<file path="src/rtl/syscall_print_ctrl.sv">
// Instruction-memory read-port arbiter: passes fetches through and, on a print syscall,
// walks a null-terminated string and streams its bytes. Optional trailing newline: PRINT_NEWLINE_EN.
module syscall_print_ctrl #(
  parameter int MAX_WORDS = 1024,
  parameter int ADDR_W    = 32
) (
  input  logic              clk,
  input  logic              rst,
  input  logic              fetch_req,
  input  logic [ADDR_W-1:0] fetch_addr,
  output logic              fetch_stall,
  output logic              fetch_valid,
  output logic [31:0]       fetch_instr,
  input  logic              print_req,
  input  logic [ADDR_W-1:0] print_index,
  output logic              print_busy,
  output logic              print_done,
  output logic              print_overrun,
  output logic [ADDR_W-3:0] mem_addr,
  input  logic [31:0]       mem_rdata,
  output logic              char_valid,
  output logic [7:0]        char_data,
  input  logic              char_ready
);

  localparam int CNT_W = $clog2(MAX_WORDS + 1);
  localparam int WA_W  = ADDR_W - 2;
  localparam logic [CNT_W-1:0] MAX_CNT = CNT_W'(MAX_WORDS);
  localparam logic [CNT_W-1:0] CNT_ONE = CNT_W'(1);
  localparam logic [WA_W-1:0]  PTR_ONE = WA_W'(1);

  typedef enum logic [2:0] {
    IDLE = 3'd0,
    RD   = 3'd1,
    WAIT = 3'd2,
    EMIT = 3'd3,
    NL   = 3'd4,
    DONE = 3'd5
  } state_t;

  state_t           state_r;
  logic [WA_W-1:0]  ptr_r;
  logic [1:0]       start_lane_r;
  logic [1:0]       lane_r;
  logic             first_r;
  logic [CNT_W-1:0] wcnt_r;
  logic [31:0]      word_r;
  logic             overrun_r;
  logic             fetch_valid_r;
  logic             fetch_zero_r;
  logic [7:0]       cur_byte_s;
  logic             grant_s;

  function automatic logic [7:0] lane_byte(input logic [31:0] w, input logic [1:0] l);
    case (l)
      2'd0:    lane_byte = w[7:0];
      2'd1:    lane_byte = w[15:8];
      2'd2:    lane_byte = w[23:16];
      default: lane_byte = w[31:24];
    endcase
  endfunction

  assign cur_byte_s = lane_byte(word_r, lane_r);
  assign grant_s    = (state_r == IDLE) && fetch_req && !print_req;

  // Sequencer state, string walker registers and fetch-return tracking.
  always_ff @(posedge clk or posedge rst) begin
    if (rst) begin
      state_r       <= IDLE;
      ptr_r         <= {WA_W{1'b0}};
      start_lane_r  <= 2'd0;
      lane_r        <= 2'd0;
      first_r       <= 1'b0;
      wcnt_r        <= {CNT_W{1'b0}};
      word_r        <= 32'h0000_0000;
      overrun_r     <= 1'b0;
      fetch_valid_r <= 1'b0;
      fetch_zero_r  <= 1'b0;
    end else begin
      fetch_valid_r <= grant_s;
      fetch_zero_r  <= (fetch_addr == {ADDR_W{1'b0}});
      case (state_r)
        IDLE: begin
          if (print_req) begin
            ptr_r        <= print_index[ADDR_W-1:2];
            start_lane_r <= print_index[1:0];
            first_r      <= 1'b1;
            wcnt_r       <= {CNT_W{1'b0}};
            overrun_r    <= 1'b0;
            state_r      <= RD;
          end else begin
            state_r <= IDLE;
          end
        end
        RD: begin
          wcnt_r  <= wcnt_r + CNT_ONE;
          state_r <= WAIT;
        end
        WAIT: begin
          word_r  <= mem_rdata;
          lane_r  <= first_r ? start_lane_r : 2'd0;
          first_r <= 1'b0;
          state_r <= EMIT;
        end
        EMIT: begin
          if (cur_byte_s == 8'h00) begin
            state_r <= NL;
          end else if (char_ready) begin
            if (lane_r == 2'd3) begin
              ptr_r <= ptr_r + PTR_ONE;
              // Runaway guard: the word budget is spent without seeing a terminator.
              if (wcnt_r == MAX_CNT) begin
                overrun_r <= 1'b1;
                state_r   <= NL;
              end else begin
                state_r <= RD;
              end
            end else begin
              lane_r <= lane_r + 2'd1;
            end
          end else begin
            state_r <= EMIT;
          end
        end
        NL: begin
`ifdef PRINT_NEWLINE_EN
          if (char_ready) begin
            state_r <= DONE;
          end else begin
            state_r <= NL;
          end
`else
          state_r <= DONE;
`endif
        end
        DONE:    state_r <= IDLE;
        default: state_r <= IDLE;
      endcase
    end
  end

  // Character stream driven purely from registered state, so it holds steady under backpressure.
  always_comb begin
    char_valid = 1'b0;
    char_data  = 8'h00;
    case (state_r)
      EMIT: begin
        if (cur_byte_s != 8'h00) begin
          char_valid = 1'b1;
          char_data  = cur_byte_s;
        end else begin
          char_valid = 1'b0;
        end
      end
`ifdef PRINT_NEWLINE_EN
      NL: begin
        char_valid = 1'b1;
        char_data  = 8'h0A;
      end
`endif
      default: begin
        char_valid = 1'b0;
        char_data  = 8'h00;
      end
    endcase
  end

  // Memory port mux and fetch/print status outputs.
  always_comb begin
    if (rst) begin
      mem_addr    = {WA_W{1'b0}};
      fetch_stall = 1'b0;
    end else if (state_r == IDLE) begin
      mem_addr    = fetch_addr[ADDR_W-1:2];
      fetch_stall = print_req;
    end else begin
      mem_addr    = ptr_r;
      fetch_stall = 1'b1;
    end
    print_busy    = (state_r != IDLE);
    print_done    = (state_r == DONE);
    print_overrun = overrun_r;
    fetch_valid   = fetch_valid_r;
    if (fetch_valid_r && !fetch_zero_r) begin
      fetch_instr = mem_rdata;
    end else begin
      fetch_instr = 32'h0000_0000;
    end
  end

endmodule

</file>
<file path="config.mk">
export PLATFORM = ihp-sg13g2
export DESIGN_NAME = syscall_print_ctrl
export DESIGN_NICKNAME = d
export VERILOG_FILES = /design/src/rtl/syscall_print_ctrl.sv
export SDC_FILE = /design/constraint.sdc
export NUM_CORES = 1
export LEC_CHECK = 0
export BUFFER_PORTS_ARGS = -buffer_cell sg13g2_buf_4
export CAP_MARGIN = 40
export CORE_ASPECT_RATIO = 1.5
export CORE_MARGIN = 22
export CORE_UTILIZATION = 29
export CTS_CLUSTER_DIAMETER = 30
export DETAILED_ROUTE_END_ITERATION = 8
export PLACE_DENSITY = 0.56
export REMOVE_ABC_BUFFERS = 1
export SYNTH_ARGS = -nofsm -noshare
export SYNTH_HDL_FRONTEND = slang
export SYNTH_SLANG_ARGS = --single-unit
</file>
<file path="constraint.sdc">
create_clock -name clk -period 2.4 [get_ports clk]
set_input_delay 0.48 -clock clk [delete_from_list [all_inputs] [get_ports clk]]
set_output_delay 0.48 -clock clk [all_outputs]
set_load 0.02 [all_outputs]
</file>
; ---- Word level (Yosys, flattened, before mapping)
; Cells that the tools add are included.
[word_totals]
register_bits = 84
word_cells = 86
in_bits = 101
[classes]
n_addsub = 3
n_reduce_logical = 21
n_mux = 36
eq_ne = 16
[op_table]
columns = cell, n
row1 = 30-bit two-way mux, 6
row2 = 30-bit case mux with 2 select lines, 1
row3 = 32-bit logical NOT, 1
row4 = 32-bit two-way mux, 1
row5 = "30-bit by 1-bit adder with 30-bit output, second input constant", 1
row6 = 8-bit case mux with 3 select lines, 1
row7 = 11-bit case mux with 2 select lines, 1
row8 = 8-bit two-way mux, 2
row9 = 3-bit case mux with 5 select lines, 1
row10 = 3-bit two-way mux, 4
row11 = "2-bit inequality test, second input constant", 6
row12 = "11-bit by 1-bit adder with 11-bit output, second input constant", 1
row13 = "11-bit == test, second input constant", 1
row14 = 1-bit two-way mux, 11
row15 = 11-bit two-way mux, 1
row16 = 8-bit logical NOT, 1
row17 = 2-bit two-way mux, 4
row18 = 2-bit nonzero test, 4
row19 = 8-bit nonzero test, 1
row20 = "3-bit by 2-bit == test with 1-bit output, second input constant", 2
row21 = "3-bit == test, second input constant", 2
row22 = 2-bit AND reduction, 3
row23 = 6-bit AND reduction, 1
row24 = 5-bit AND reduction, 1
row25 = 13 further kinds, 18

; ---- Logic depth before layout (Yosys ltp)
; Gate-level depths: netlist of run 1.
[logic_depth]
depth_word = 6
depth_mapped = 11

; ---- Worst setup path after synthesis of run 1
; No wires, ideal clock.
[synth_timing]
kind = reg-to-output
startpoint = register state_r[2]
endpoint = output port mem_addr[20]
arrival_ns = 1.115
t_required_ns = 1.920
n_path_buf = 3
stages_incl_launch_ff = 9
setup_slack_ns = 0.805
cell_sequence = dfrbpq_1 -> buf_1 -> or2_1 -> buf_1 -> nor2_1 -> inv_1 -> buf_1 -> nand2_1 -> a21oi_1
[synth_between]
elab_chain_len = 3
[synth_lines]
columns = element, line
row1 = start: declaration, 41  ; state_t state_r;
row2 = start signal: assignment, 69  ; state_r <= IDLE;
row3 = start signal: assignment, 90  ; state_r <= RD;
row4 = start signal: assignment, 92  ; state_r <= IDLE;
row5 = 3-bit logical NOT, 173  ; end else if (state_r == IDLE) begin
row6 = 30-bit two-way mux, 173
row7 = 30-bit two-way mux, 170  ; if (rst) begin
row8 = end: declaration, 19  ; output logic [ADDR_W-3:0] mem_addr,
; Every way passes these cells.

; ---- Final worst setup path of run 1
[layout_timing]
startpoint = register state_r[1]
endpoint = output port mem_addr[0]
; The elaborated chain is that of the path after synthesis.

==> impl_metrics.env, run 1 <==
export IMPL_outcome="complete, but fails checks"
export IMPL_violations="fanout limit"
export IMPL_synth_top_cell_area_share_pct=42.6
export IMPL_numPortBuffers=176
export IMPL_synth_top_cells_by_count="dfrbpq_1, nand2_1, and2_1, a21oi_1, o21ai_1"
export IMPL_drtIter0Drc=173
export IMPL_grt_setup_unrepaired="no"
export IMPL_r2r_endpoint="ptr_r[27]"
export IMPL_cp_start_kind="flip-flop"
export IMPL_chipWidth_um=193
export IMPL_cts_root_buffer_cell="buf_8"
export IMPL_antenna_found_initial=0
export IMPL_tap_cell_count=0
export IMPL_max_fanout_violation_count=1
export IMPL_n_antenna_cell=0
export IMPL_detailroute_wirelength_metal4_um=736
export IMPL_place_worst_setup_slack_ns=0.491
export IMPL_post_cts_resized=0
export IMPL_worst_hold_path_num_cells=2
export IMPL_core_region_area_sq_mm=0.0326
export IMPL_clk_transition_reported_paths_ns=0.03
export IMPL_crit_type="reg2out"
export IMPL_number_of_pins_with_negative_max_slew_slack_in_the_final_report=0
export IMPL_synth_ff_latch_count=84
export IMPL_ratio_of_final_minimum_period_to_clock_period_pct=89.0
export IMPL_gpl_final_weighted_congestion=0.563
export IMPL_tightest_slew_ns=0.449
export IMPL_ant_nets=0
export IMPL_holdCritStartpoint="print_overrun"
export IMPL_holdPathEnd="print_overrun"
export IMPL_reg2reg_slack_ns=0.50
export IMPL_wl_um=26600
export IMPL_drt_pre_antenna_iters=4
export IMPL_worst_path_max_delay_cell="dfrbpq_1"
export IMPL_critical_path_top_delay_family="buffers and inverters"
export IMPL_seqCellArea_sq_mm=0.00412
export IMPL_ys_types=35
export IMPL_worst_endpoint_arrival_ns=1.66
export IMPL_max_clock_freq_ghz=0.468
export IMPL_multi_input_comb_area_sq_mm=0.00481
export IMPL_worstHoldPathType="reg2reg"
export IMPL_fp_dieH_um=268
export IMPL_utilization_pct=39.6
export IMPL_drt_drc_violations_left=0
export IMPL_worstPathBufferInverterCount=4
export IMPL_post_drt_wl_per_cell_um=31.6
export IMPL_worst_skew_pair_late_latency_ns=0.30
export IMPL_initial_utilization_pct=29.6
export IMPL_p_leak_nw=1320
export IMPL_setup_viol_count_final=0
export IMPL_post_drt_via_cell_ratio=6.01
export IMPL_worst_path_largest_cell_delay_ns=0.25
export IMPL_placement_cell_area_sq_mm=0.0121
export IMPL_io_pins=177
export IMPL_wl_metal2_um=13600
export IMPL_cell_with_the_most_instances_after_synthesis="dfrbpq_1"
export IMPL_warnings_from_yosys=1
export IMPL_power_density_mw_per_mm2=543
export IMPL_placement_rows=58
export IMPL_place_detailed_hpwl_um=22200
export IMPL_critPathMostFrequentCell="buf_4"
export IMPL_maxSlewHeadroom_pct=82.1
export IMPL_grt_pass1_vias=5333
export IMPL_ratio_of_cells_with_drive_above_1_in_the_final_layout_pct=24.2
export IMPL_critPathRequiredTime_ns=1.92
export IMPL_most_used_dff_post_synth="dfrbpq_1"
export IMPL_vias=5064
export IMPL_grt_start_max_net_pins=17
export IMPL_cts_buffers_inserted=17
export IMPL_filler_cell_count=2086
export IMPL_post_synth_inst_count=625
export IMPL_stdcell_area_sq_mm=0.0129
export IMPL_final_cell_count_no_fill=842
export IMPL_fin_crit_ns=2.14
export IMPL_dp_cells=813
export IMPL_grt_ovfl_total=0
export IMPL_cts_hold_repair_buffers=0
export IMPL_synthesized_area_divided_by_synthesized_cell_count_sq_um=15.5
export IMPL_cts_tree="done"
export IMPL_synth_sequential_area_ratio_pct=42.6
export IMPL_h_tree_depth=4
export IMPL_finalHoldViolCount=0
export IMPL_synthesis_area_sq_mm=0.00967
export IMPL_global_route_usage_total_pct=6.95
export IMPL_grt_first_pass_wirelength_um=39600
export IMPL_design_power_total_w=0.00701
export IMPL_nNetsFinal=933
export IMPL_die_area_sq_mm=0.0517
export IMPL_setup_worst_path_end_class="output pin"
export IMPL_setup_worst_path_start="state_r[1]"
export IMPL_clock_skew_final_ns=0.00639
export IMPL_synth_top_cells_by_area="dfrbpq_1, mux2_1, nand2_1"
export IMPL_crit_path_max_fanout=8
export IMPL_post_cts_repair_setup_buffers=0
export IMPL_layout_area_overhead_vs_synth_pct=33.4
export IMPL_r2r_start="lane_r[1]"
export IMPL_path_cells="or2_1, nor2_1, inv_1, buf_1, buf_4, nand2_1, a21oi_1, buf_4"
export IMPL_netlist_top_cell_by_area="dfrbpq_1"
export IMPL_numClockSinks=84
export IMPL_vdd_ir_drop_max_mv=6.32
export IMPL_cts_max_path_buffers=2
export IMPL_reg2regPathDepth=8
export IMPL_drv_max_cap_violation_count=0
export IMPL_metal3WireLength_um=12200
export IMPL_fin_ws_ns=0.265
[power breakdown]
part | internal [W] | switching [W] | total (W)
Sequential | 0.00274 | 0.000410 | 0.00315
Combinational | 0.00119 | 0.00119 | 0.00238
Clock | 0.00101 | 0.000467 | 0.00148
Total | 0.00494 | 0.00207 | 0.00701
[area by class of cell]
cell class	instances	area share (%)
multi-input cells	465	37.3
flip-flops and latches	84	31.9
repair buffers	243	23.6
clock inverters	12	0.506
clock buffers	17	5.81
inverters	21	0.886
[cells in the final DEF (no fill, tap or decap), drive strengths merged]
| master | instances |
|---|---|
| xor2 | 2 |
| nand3 | 35 |
| nor2 | 40 |
| or3 | 2 |
| a22oi | 28 |
| or2 | 5 |
| nor3 | 16 |
| nand2b | 9 |
| and4 | 5 |
| nand4 | 17 |
| nand2 | 85 |
| inv | 33 |
| o21ai | 45 |
| mux4 | 8 |
| buf | 260 |
| xnor2 | 1 |
| nand3b | 1 |
| and2 | 52 |
| a21oi | 49 |
| nor2b | 3 |
| a21o | 8 |
| nor4 | 14 |
| mux2 | 35 |
| and3 | 4 |
| dfrbpq | 84 |
| a221oi | 1 |
[worst max-delay path by stage]
stage / to / slack (ns) / cells past startpoint
2_1_floorplan: fetch_stall / -0.007 / 5
3_3_place_gp: mem_addr[0] / 0.56 / 8
3_5_place_dp: ptr_r[27] / 0.49 / 8
4_1_cts: mem_addr[0] / 0.20 / 8
5_1_grt: mem_addr[0] / 0.05 / 8
6_report: mem_addr[0] / 0.26 / 8
[sequential cells by signal, indices dropped and copies added (netlist names)]
signal         flops
ptr_r             30
start_lane_r       2
fetch_valid        1
lane_r             2
state_r            3
word_r            32
print_overrun      1
fetch_zero_r       1
wcnt_r            11
first_r            1
[cells by family after synthesis]
group | count (synthesis) | share of synthesized area [%]
and+or+nand+nor | 288 | 26.3
AOI/OAI and AO/OA | 131 | 13.3
DFF | 84 | 42.6
buffers and inverters | 76 | 7.71
muxes | 43 | 9.72
xor gates and xnor gates | 3 | 0.450
[worst min-delay path: stages (launching register included)]
cell      delay (ns)
dfrbpq_1        0.18
a21oi_1         0.05
nor2_1          0.03
[through the flow]
stage	TNS [ns]	hold slack (ns)
2_1_floorplan	-0.190	0.282
3_3_place_gp	0	0.281
3_5_place_dp	0	0.287
4_1_cts	0	0.294
5_1_grt	0	0.304
6_report	0	0.296
[per-layer routing]
layer	global-route usage (%)	part of all wire (%)	vias to the layer above
Metal1	-	-	2689
Metal2	17.0	51	2282
Metal4	0.187	2.8	2
Metal5	0	0.12	-
Metal3	11.2	46	91
No activity file was read; power rests on OpenSTA's default activity.
==> inputs of run 2 (changes only) <==
CORE_ASPECT_RATIO = default   (was 1.5)
CTS_BUF_LIST = sg13g2_buf_4 sg13g2_buf_8 sg13g2_buf_16   (was default)
==> run 2 against run 1 <==
  * The flow still finishes with violations (fanout limit)
  * Clock-buffer cell count is the same
  * Power up 0.18%
  * Utilization is 0.56 points lower
  * Die area fell by 0.64%
  * Critical path type unchanged
==> impl_metrics.env, run 2 (synthesis gave the netlist of run 1 again) <==
export IMPL_outcome="complete, but fails checks"
export IMPL_violations="fanout limit"
export IMPL_grt_setup_unrepaired="no"
export IMPL_ratio_of_cells_with_drive_above_1_in_the_final_layout_pct=24.6
export IMPL_placement_rows=48
export IMPL_initial_utilization_pct=29.2
export IMPL_antenna_found_initial=0
export IMPL_nNetsFinal=933
export IMPL_layout_commonest_cell="buf_4"
export IMPL_clock_skew_final_ns=0.00471
export IMPL_final_cell_mix="buf_4, dfrbpq_1, nand2_1"
export IMPL_cts_max_path_buffers=2
export IMPL_cts_root_buffer_cell="buf_8"
export IMPL_number_of_pins_with_negative_max_slew_slack_in_the_final_report=0
export IMPL_post_drt_via_cell_ratio=6.10
export IMPL_vdd_ir_drop_max_mv=9.36
export IMPL_io_pins=177
export IMPL_global_route_usage_total_pct=7.00
export IMPL_setup_viol_count_final=0
export IMPL_grt_start_max_net_pins=17
export IMPL_intPower_w=0.00494
export IMPL_grt_ovfl_total=0
export IMPL_chipWidth_um=227
export IMPL_worstPathBufferInverterCount=4
export IMPL_fin_ws_ns=0.212
export IMPL_place_worst_setup_slack_ns=0.434
export IMPL_post_drt_wl_per_cell_um=31.8
export IMPL_max_fanout_violation_count=1
export IMPL_multi_input_comb_area_sq_mm=0.00481
export IMPL_max_reg_flops=32
export IMPL_maxSlewHeadroom_pct=82.0
export IMPL_gpl_final_weighted_congestion=0.533
export IMPL_worst_endpoint_arrival_ns=1.71
export IMPL_path_cells="or2_1, nor2_1, inv_1, buf_2, buf_1, nand2_1, a21oi_1, buf_4"
export IMPL_share_of_total_power_consumed_by_net_switching_pct=29.6
export IMPL_cts_tree="done"
export IMPL_fin_crit_ns=2.19
export IMPL_post_cts_repair_setup_buffers=0
export IMPL_p_leak_nw=1350
export IMPL_layout_area_overhead_vs_synth_pct=33.4
export IMPL_reg_top3="word_r: 32 flops, ptr_r: 30 flops, wcnt_r: 11 flops"
export IMPL_largest_register="word_r"
export IMPL_h_tree_depth=4
export IMPL_place_detailed_hpwl_um=22300
export IMPL_drt_drc_violations_left=0
export IMPL_wl_metal2_um=14800
export IMPL_cp_start_kind="flip-flop"
export IMPL_tightest_slew_ns=0.452
export IMPL_filler_cell_count=2098
export IMPL_utilization_pct=39.0
export IMPL_placement_cell_area_sq_mm=0.0121
export IMPL_numPortBuffers=176
export IMPL_n_antenna_cell=0
export IMPL_ratio_of_final_minimum_period_to_clock_period_pct=91.2
export IMPL_net_switching_power_w=0.00208
export IMPL_worstHoldPathType="reg2reg"
export IMPL_drv_max_cap_violation_count=0
export IMPL_clk_transition_reported_paths_ns=0.03
export IMPL_metal3WireLength_um=11700
export IMPL_grt_first_pass_wirelength_um=40200
export IMPL_critical_path_top_delay_family="buffers and inverters"
export IMPL_worst_path_max_delay_cell="dfrbpq_1"
export IMPL_detailroute_wirelength_metal4_um=231
export IMPL_worst_path_largest_cell_delay_ns=0.23
export IMPL_power_combinational_fraction_pct=33.9
export IMPL_wl_um=26800
export IMPL_tap_cell_count=0
export IMPL_drt_pre_antenna_iters=6
export IMPL_crit_path_max_fanout=8
export IMPL_core_region_area_sq_mm=0.0331
export IMPL_finalHoldViolCount=0
export IMPL_post_cts_resized=0
export IMPL_ant_nets=0
export IMPL_grt_pass1_vias=5423
export IMPL_setup_worst_path_end_class="output pin"
export IMPL_power_density_mw_per_mm2=544
export IMPL_vias=5138
export IMPL_power_clock_fraction_pct=21.1
export IMPL_cts_buffers_inserted=17
export IMPL_seqCellArea_sq_mm=0.00412
export IMPL_worst_skew_pair_late_latency_ns=0.30
export IMPL_critPathRequiredTime_ns=1.92
export IMPL_whs_ns=0.304
export IMPL_cts_hold_repair_buffers=0
export IMPL_stdcell_area_sq_mm=0.0129
export IMPL_fp_dieH_um=227
export IMPL_die_area_sq_mm=0.0514
export IMPL_drtIter0Drc=261
export IMPL_crit_type="reg2out"
export IMPL_max_clock_freq_ghz=0.457
export IMPL_numClockSinks=84
export IMPL_sequentialPowerShare_pct=45.0
==> run 2: changes by cell type in the layout (fill, tap and decap cells not counted) <==
cell | previous run | this run
buf_4 | 177 | 176
buf_1 | 65 | 62
buf_2 | 1 | 5
==> run 2: path summary, 6_finish.rpt <==
path,cells after the start,slack (ns),from,to
setup / recovery,8,0.21,state_r[1],mem_addr[21]
hold / removal,2,0.30,print_overrun,print_overrun
setup reg to reg,8,0.41,lane_r[1],ptr_r[27]
hold reg to reg,2,0.30,print_overrun,print_overrun
max in group asynchronous,6,1.06,rst,word_r[17]
min in group asynchronous,3,0.77,rst,ptr_r[0]
==> run 2: through the flow <==
| stage | cells | total power (W) | setup TNS (ns) |
|---|---|---|---|
| after floorplan | 570 | 0.00454 | -0.190 |
| after global placement | 813 | 0.00556 | 0 |
| after detailed placement | 813 | 0.00557 | 0 |
| after CTS | 842 | 0.00707 | 0 |
| after global routing | 842 | 0.00741 | 0 |
| final | 842 | 0.00703 | 0 |
==> run 2: area by class of cell <==
cell class	instances	area share (%)
clock buffers	17	5.81
clock inverters	12	0.506
inverters	21	0.886
multi-input cells	465	37.3
flip-flops and latches	84	31.9
repair buffers	243	23.6
==> run 2: worst register-to-register path: stages, from the launching register on <==
cell	delay, ns
dfrbpq_1	0.40
buf_1	0.25
mux4_1	0.29
nor4_2	0.17
a21oi_2	0.18
and2_1	0.21
buf_1	0.18
a21oi_1	0.10
a21o_1	0.08
==> run 2: power groups by stage <==
stage | clock (W) | sequential [W] | combinational (W)
after floorplan | 0 | 0.00304 | 0.00150
after global placement | 0 | 0.00318 | 0.00238
after detailed placement | 0 | 0.00318 | 0.00240
after CTS | 0.00150 | 0.00317 | 0.00240
after global routing | 0.00156 | 0.00324 | 0.00261
final | 0.00148 | 0.00316 | 0.00238
==> run 2: per-layer routing <==
metal | global-route usage, % | share of wire [%] | vias up
Metal2 | 17.6 | 55 | 2386
Metal5 | 0 | 0.0075 | -
Metal1 | - | - | 2679
Metal4 | 0 | 0.86 | 2
Metal3 | 11.1 | 44 | 71
==> inputs of run 3 (changes only) <==
ABC_AREA = 1   (was default)
PLACE_DENSITY = 0.57   (was 0.56)
SLEW_MARGIN = 15   (was default)
==> run 3 against run 2 <==
  * The flow still finishes with violations (fanout limit)
  * Sequential cell count did not move
  * Critical path depth rose by 7
  * Sequential share of layout area rose by 0.67 points
  * Final cell count rose by 8.4%
  * Utilization rose by 2.3 points
  * Via count rose by 0.12%
  * Setup slack improved by 0.016 ns
  * Area after synthesis fell by 6.8%
  * Clock-buffer cell count did not move
  * Critical endpoint is now ptr_r[26]
  * Largest cell class is now flip-flops and latches
==> impl_metrics.env, run 3 <==
export IMPL_outcome="complete, but fails checks"
export IMPL_violations="fanout limit"
export IMPL_n_antenna_cell=0
export IMPL_fin_setup_tns_ns=0
export IMPL_numClockSinks=84
export IMPL_gpl_final_weighted_congestion=0.553
export IMPL_fin_crit_ns=2.17
export IMPL_sequentialPowerShare_pct=43.5
export IMPL_vias=5144
export IMPL_layout_commonest_cell="buf_4"
export IMPL_tap_cell_count=0
export IMPL_grt_first_pass_wirelength_um=36800
export IMPL_global_route_usage_total_pct=6.78
export IMPL_post_drt_wl_per_cell_um=26.7
export IMPL_fp_dieH_um=220
export IMPL_die_area_sq_mm=0.0485
export IMPL_setup_worst_path_end_class="flip-flop"
export IMPL_antenna_found_initial=0
export IMPL_power_combinational_fraction_pct=34.8
export IMPL_tightest_slew_ns=0.307
export IMPL_clock_skew_final_ns=0.00452
export IMPL_ant_nets=0
export IMPL_chipWidth_um=220
export IMPL_grt_pass1_vias=5344
export IMPL_ratio_of_final_minimum_period_to_clock_period_pct=90.5
export IMPL_io_pins=177
export IMPL_layout_area_overhead_vs_synth_pct=40.3
export IMPL_h_tree_depth=4
export IMPL_cell_with_the_most_instances_after_synthesis="o21ai_1"
export IMPL_crit_type="reg2reg"
export IMPL_power_density_mw_per_mm2=539
export IMPL_setup_viol_count_final=0
export IMPL_drt_drc_violations_left=0
export IMPL_cp_start_kind="flip-flop"
export IMPL_post_synth_inst_count=673
export IMPL_grt_setup_unrepaired="no"
export IMPL_vdd_ir_drop_max_mv=8.22
export IMPL_design_power_total_w=0.00681
export IMPL_initial_utilization_pct=29.4
export IMPL_core_region_area_sq_mm=0.0306
export IMPL_filler_cell_count=1983
export IMPL_critPathRequiredTime_ns=2.58
export IMPL_intPower_w=0.00471
export IMPL_cts_buffers_inserted=17
export IMPL_number_of_pins_with_negative_max_slew_slack_in_the_final_report=0
export IMPL_numPortBuffers=176
export IMPL_synth_top_cell_area_share_pct=45.7
export IMPL_cts_root_buffer_cell="buf_8"
export IMPL_place_detailed_hpwl_um=20600
export IMPL_netlist_top_cell_by_area="dfrbpq_1"
export IMPL_cts_tree="done"
export IMPL_reg_top3="word_r: 32 flops, ptr_r: 30 flops, wcnt_r: 11 flops"
export IMPL_net_switching_power_w=0.00210
export IMPL_grt_ovfl_total=0
export IMPL_synth_top_cells_by_area="dfrbpq_1, o21ai_1, nand2_1"
export IMPL_worstHoldPathType="reg2reg"
export IMPL_p_leak_nw=1200
export IMPL_ratio_of_cells_with_drive_above_1_in_the_final_layout_pct=22.7
export IMPL_largest_register="word_r"
export IMPL_synthesis_area_sq_mm=0.00901
export IMPL_warnings_from_yosys=1
export IMPL_worst_skew_pair_late_latency_ns=0.30
export IMPL_whs_ns=0.289
export IMPL_finalHoldViolCount=0
export IMPL_worst_endpoint_arrival_ns=2.35
export IMPL_ys_types=29
export IMPL_post_cts_resized=0
export IMPL_synth_sequential_area_ratio_pct=45.7
export IMPL_drv_max_cap_violation_count=0
export IMPL_placement_cell_area_sq_mm=0.0118
export IMPL_place_worst_setup_slack_ns=0.0936
export IMPL_cts_hold_repair_buffers=0
export IMPL_clk_transition_reported_paths_ns=0.03
export IMPL_final_cell_mix="buf_4, inv_1, o21ai_1"
export IMPL_synthesized_area_divided_by_synthesized_cell_count_sq_um=13.4
export IMPL_max_clock_freq_ghz=0.460
export IMPL_grt_start_max_net_pins=17
export IMPL_synth_ff_latch_count=84
export IMPL_cts_max_path_buffers=2
export IMPL_max_fanout_violation_count=1
export IMPL_max_reg_flops=32
export IMPL_share_of_total_power_consumed_by_net_switching_pct=30.8
export IMPL_stdcell_area_sq_mm=0.0126
export IMPL_fin_ws_ns=0.227
export IMPL_drt_pre_antenna_iters=4
export IMPL_most_used_dff_post_synth="dfrbpq_1"
export IMPL_maxSlewHeadroom_pct=87.8
export IMPL_synth_top_cells_by_count="o21ai_1, inv_1, nand2_1, dfrbpq_1, nor2_1"
export IMPL_nNetsFinal=1004
export IMPL_drtIter0Drc=226
export IMPL_power_clock_fraction_pct=21.7
export IMPL_post_drt_via_cell_ratio=5.63
export IMPL_placement_rows=46
export IMPL_wl_um=24400
export IMPL_crit_path_max_fanout=5
[run 3: area by class of cell]
cell class              instances  area (sq um)  area share (%)
multi-input cells             451          4050            32.1
inverters                     101           552            4.36
clock inverters                12          65.3           0.517
flip-flops and latches         84          4120            32.6
repair buffers                248          3110            24.6
clock buffers                  17           749            5.93
[run 3: power by group through the flow]
stage / logic [W] / registers (W) / clock network [W]
final: 0.00237 / 0.00296 / 0.00148
after global routing: 0.00265 / 0.00301 / 0.00156
after CTS: 0.00241 / 0.00296 / 0.00151
after detailed placement: 0.00241 / 0.00298 / 0
after global placement: 0.00239 / 0.00298 / 0
after floorplan: 0.00143 / 0.00292 / 0
[run 3: final timing paths]
| path | slack, ns | from | to | depth (start not counted) |
|---|---|---|---|---|
| max | 0.23 | ptr_r[0] | ptr_r[26] | 15 |
| min | 0.29 | word_r[3] | word_r[3] | 2 |
| max reg2reg | 0.23 | ptr_r[0] | ptr_r[26] | 15 |
| min reg2reg | 0.29 | word_r[3] | word_r[3] | 2 |
| max in group asynchronous | 1.03 | rst | ptr_r[7] | 6 |
| min in group asynchronous | 0.64 | rst | ptr_r[24] | 3 |
[run 3: critical path, cell delays in order (launching register included)]
cell and delay (ns):
dfrbpq_1 0.21, nand2_2 0.09, nor3_2 0.10, nand4_1 0.18, nor3_2 0.12, nand4_1 0.19
nor3_2 0.12, nand4_1 0.17, nor3_2 0.21, nand4_1 0.15, buf_4 0.12, nor2_2 0.07
nand2_2 0.07, xnor2_1 0.10, o21ai_1 0.10, nand2_1 0.06
[run 3: repair_timing]
| item | 4_1_cts | 5_1_grt |
|---|---|---|
| setup buffers | 0 | 5 |
| endpoints found under the hold margin | 0 | 0 |
| setup endpoints to repair | 0 | 5 |
[run 3: per-stage QoR]
step | util (%) | cells
4_1_cts | 41.1 | 908
2_1_floorplan | - | 636
3_3_place_gp | 38.5 | 879
6_report | 41.3 | 913
3_5_place_dp | 38.5 | 879
5_1_grt | 41.3 | 913
[run 3: logic make-up (layout without fill, tap and decap cells)]
group                  after synthesis  count (layout)  synth area share, %
buffers and inverters              138             378                 9.36
flip-flops                          84              84                 45.7
AND/OR/NAND/NOR                    241             241                 22.0
XOR/XNOR                             4               4                0.644
AO/OA/AOI/OAI                      202             202                 21.5
multiplexers                         4               4                0.806
[run 3: layer usage]
layer	GRT usage, %	up-vias	wire length, um
Metal1	-	2771	-
Metal2	17.0	2316	13500
Metal3	10.8	57	10600
Metal4	0	0	291
Metal5	0	-	0
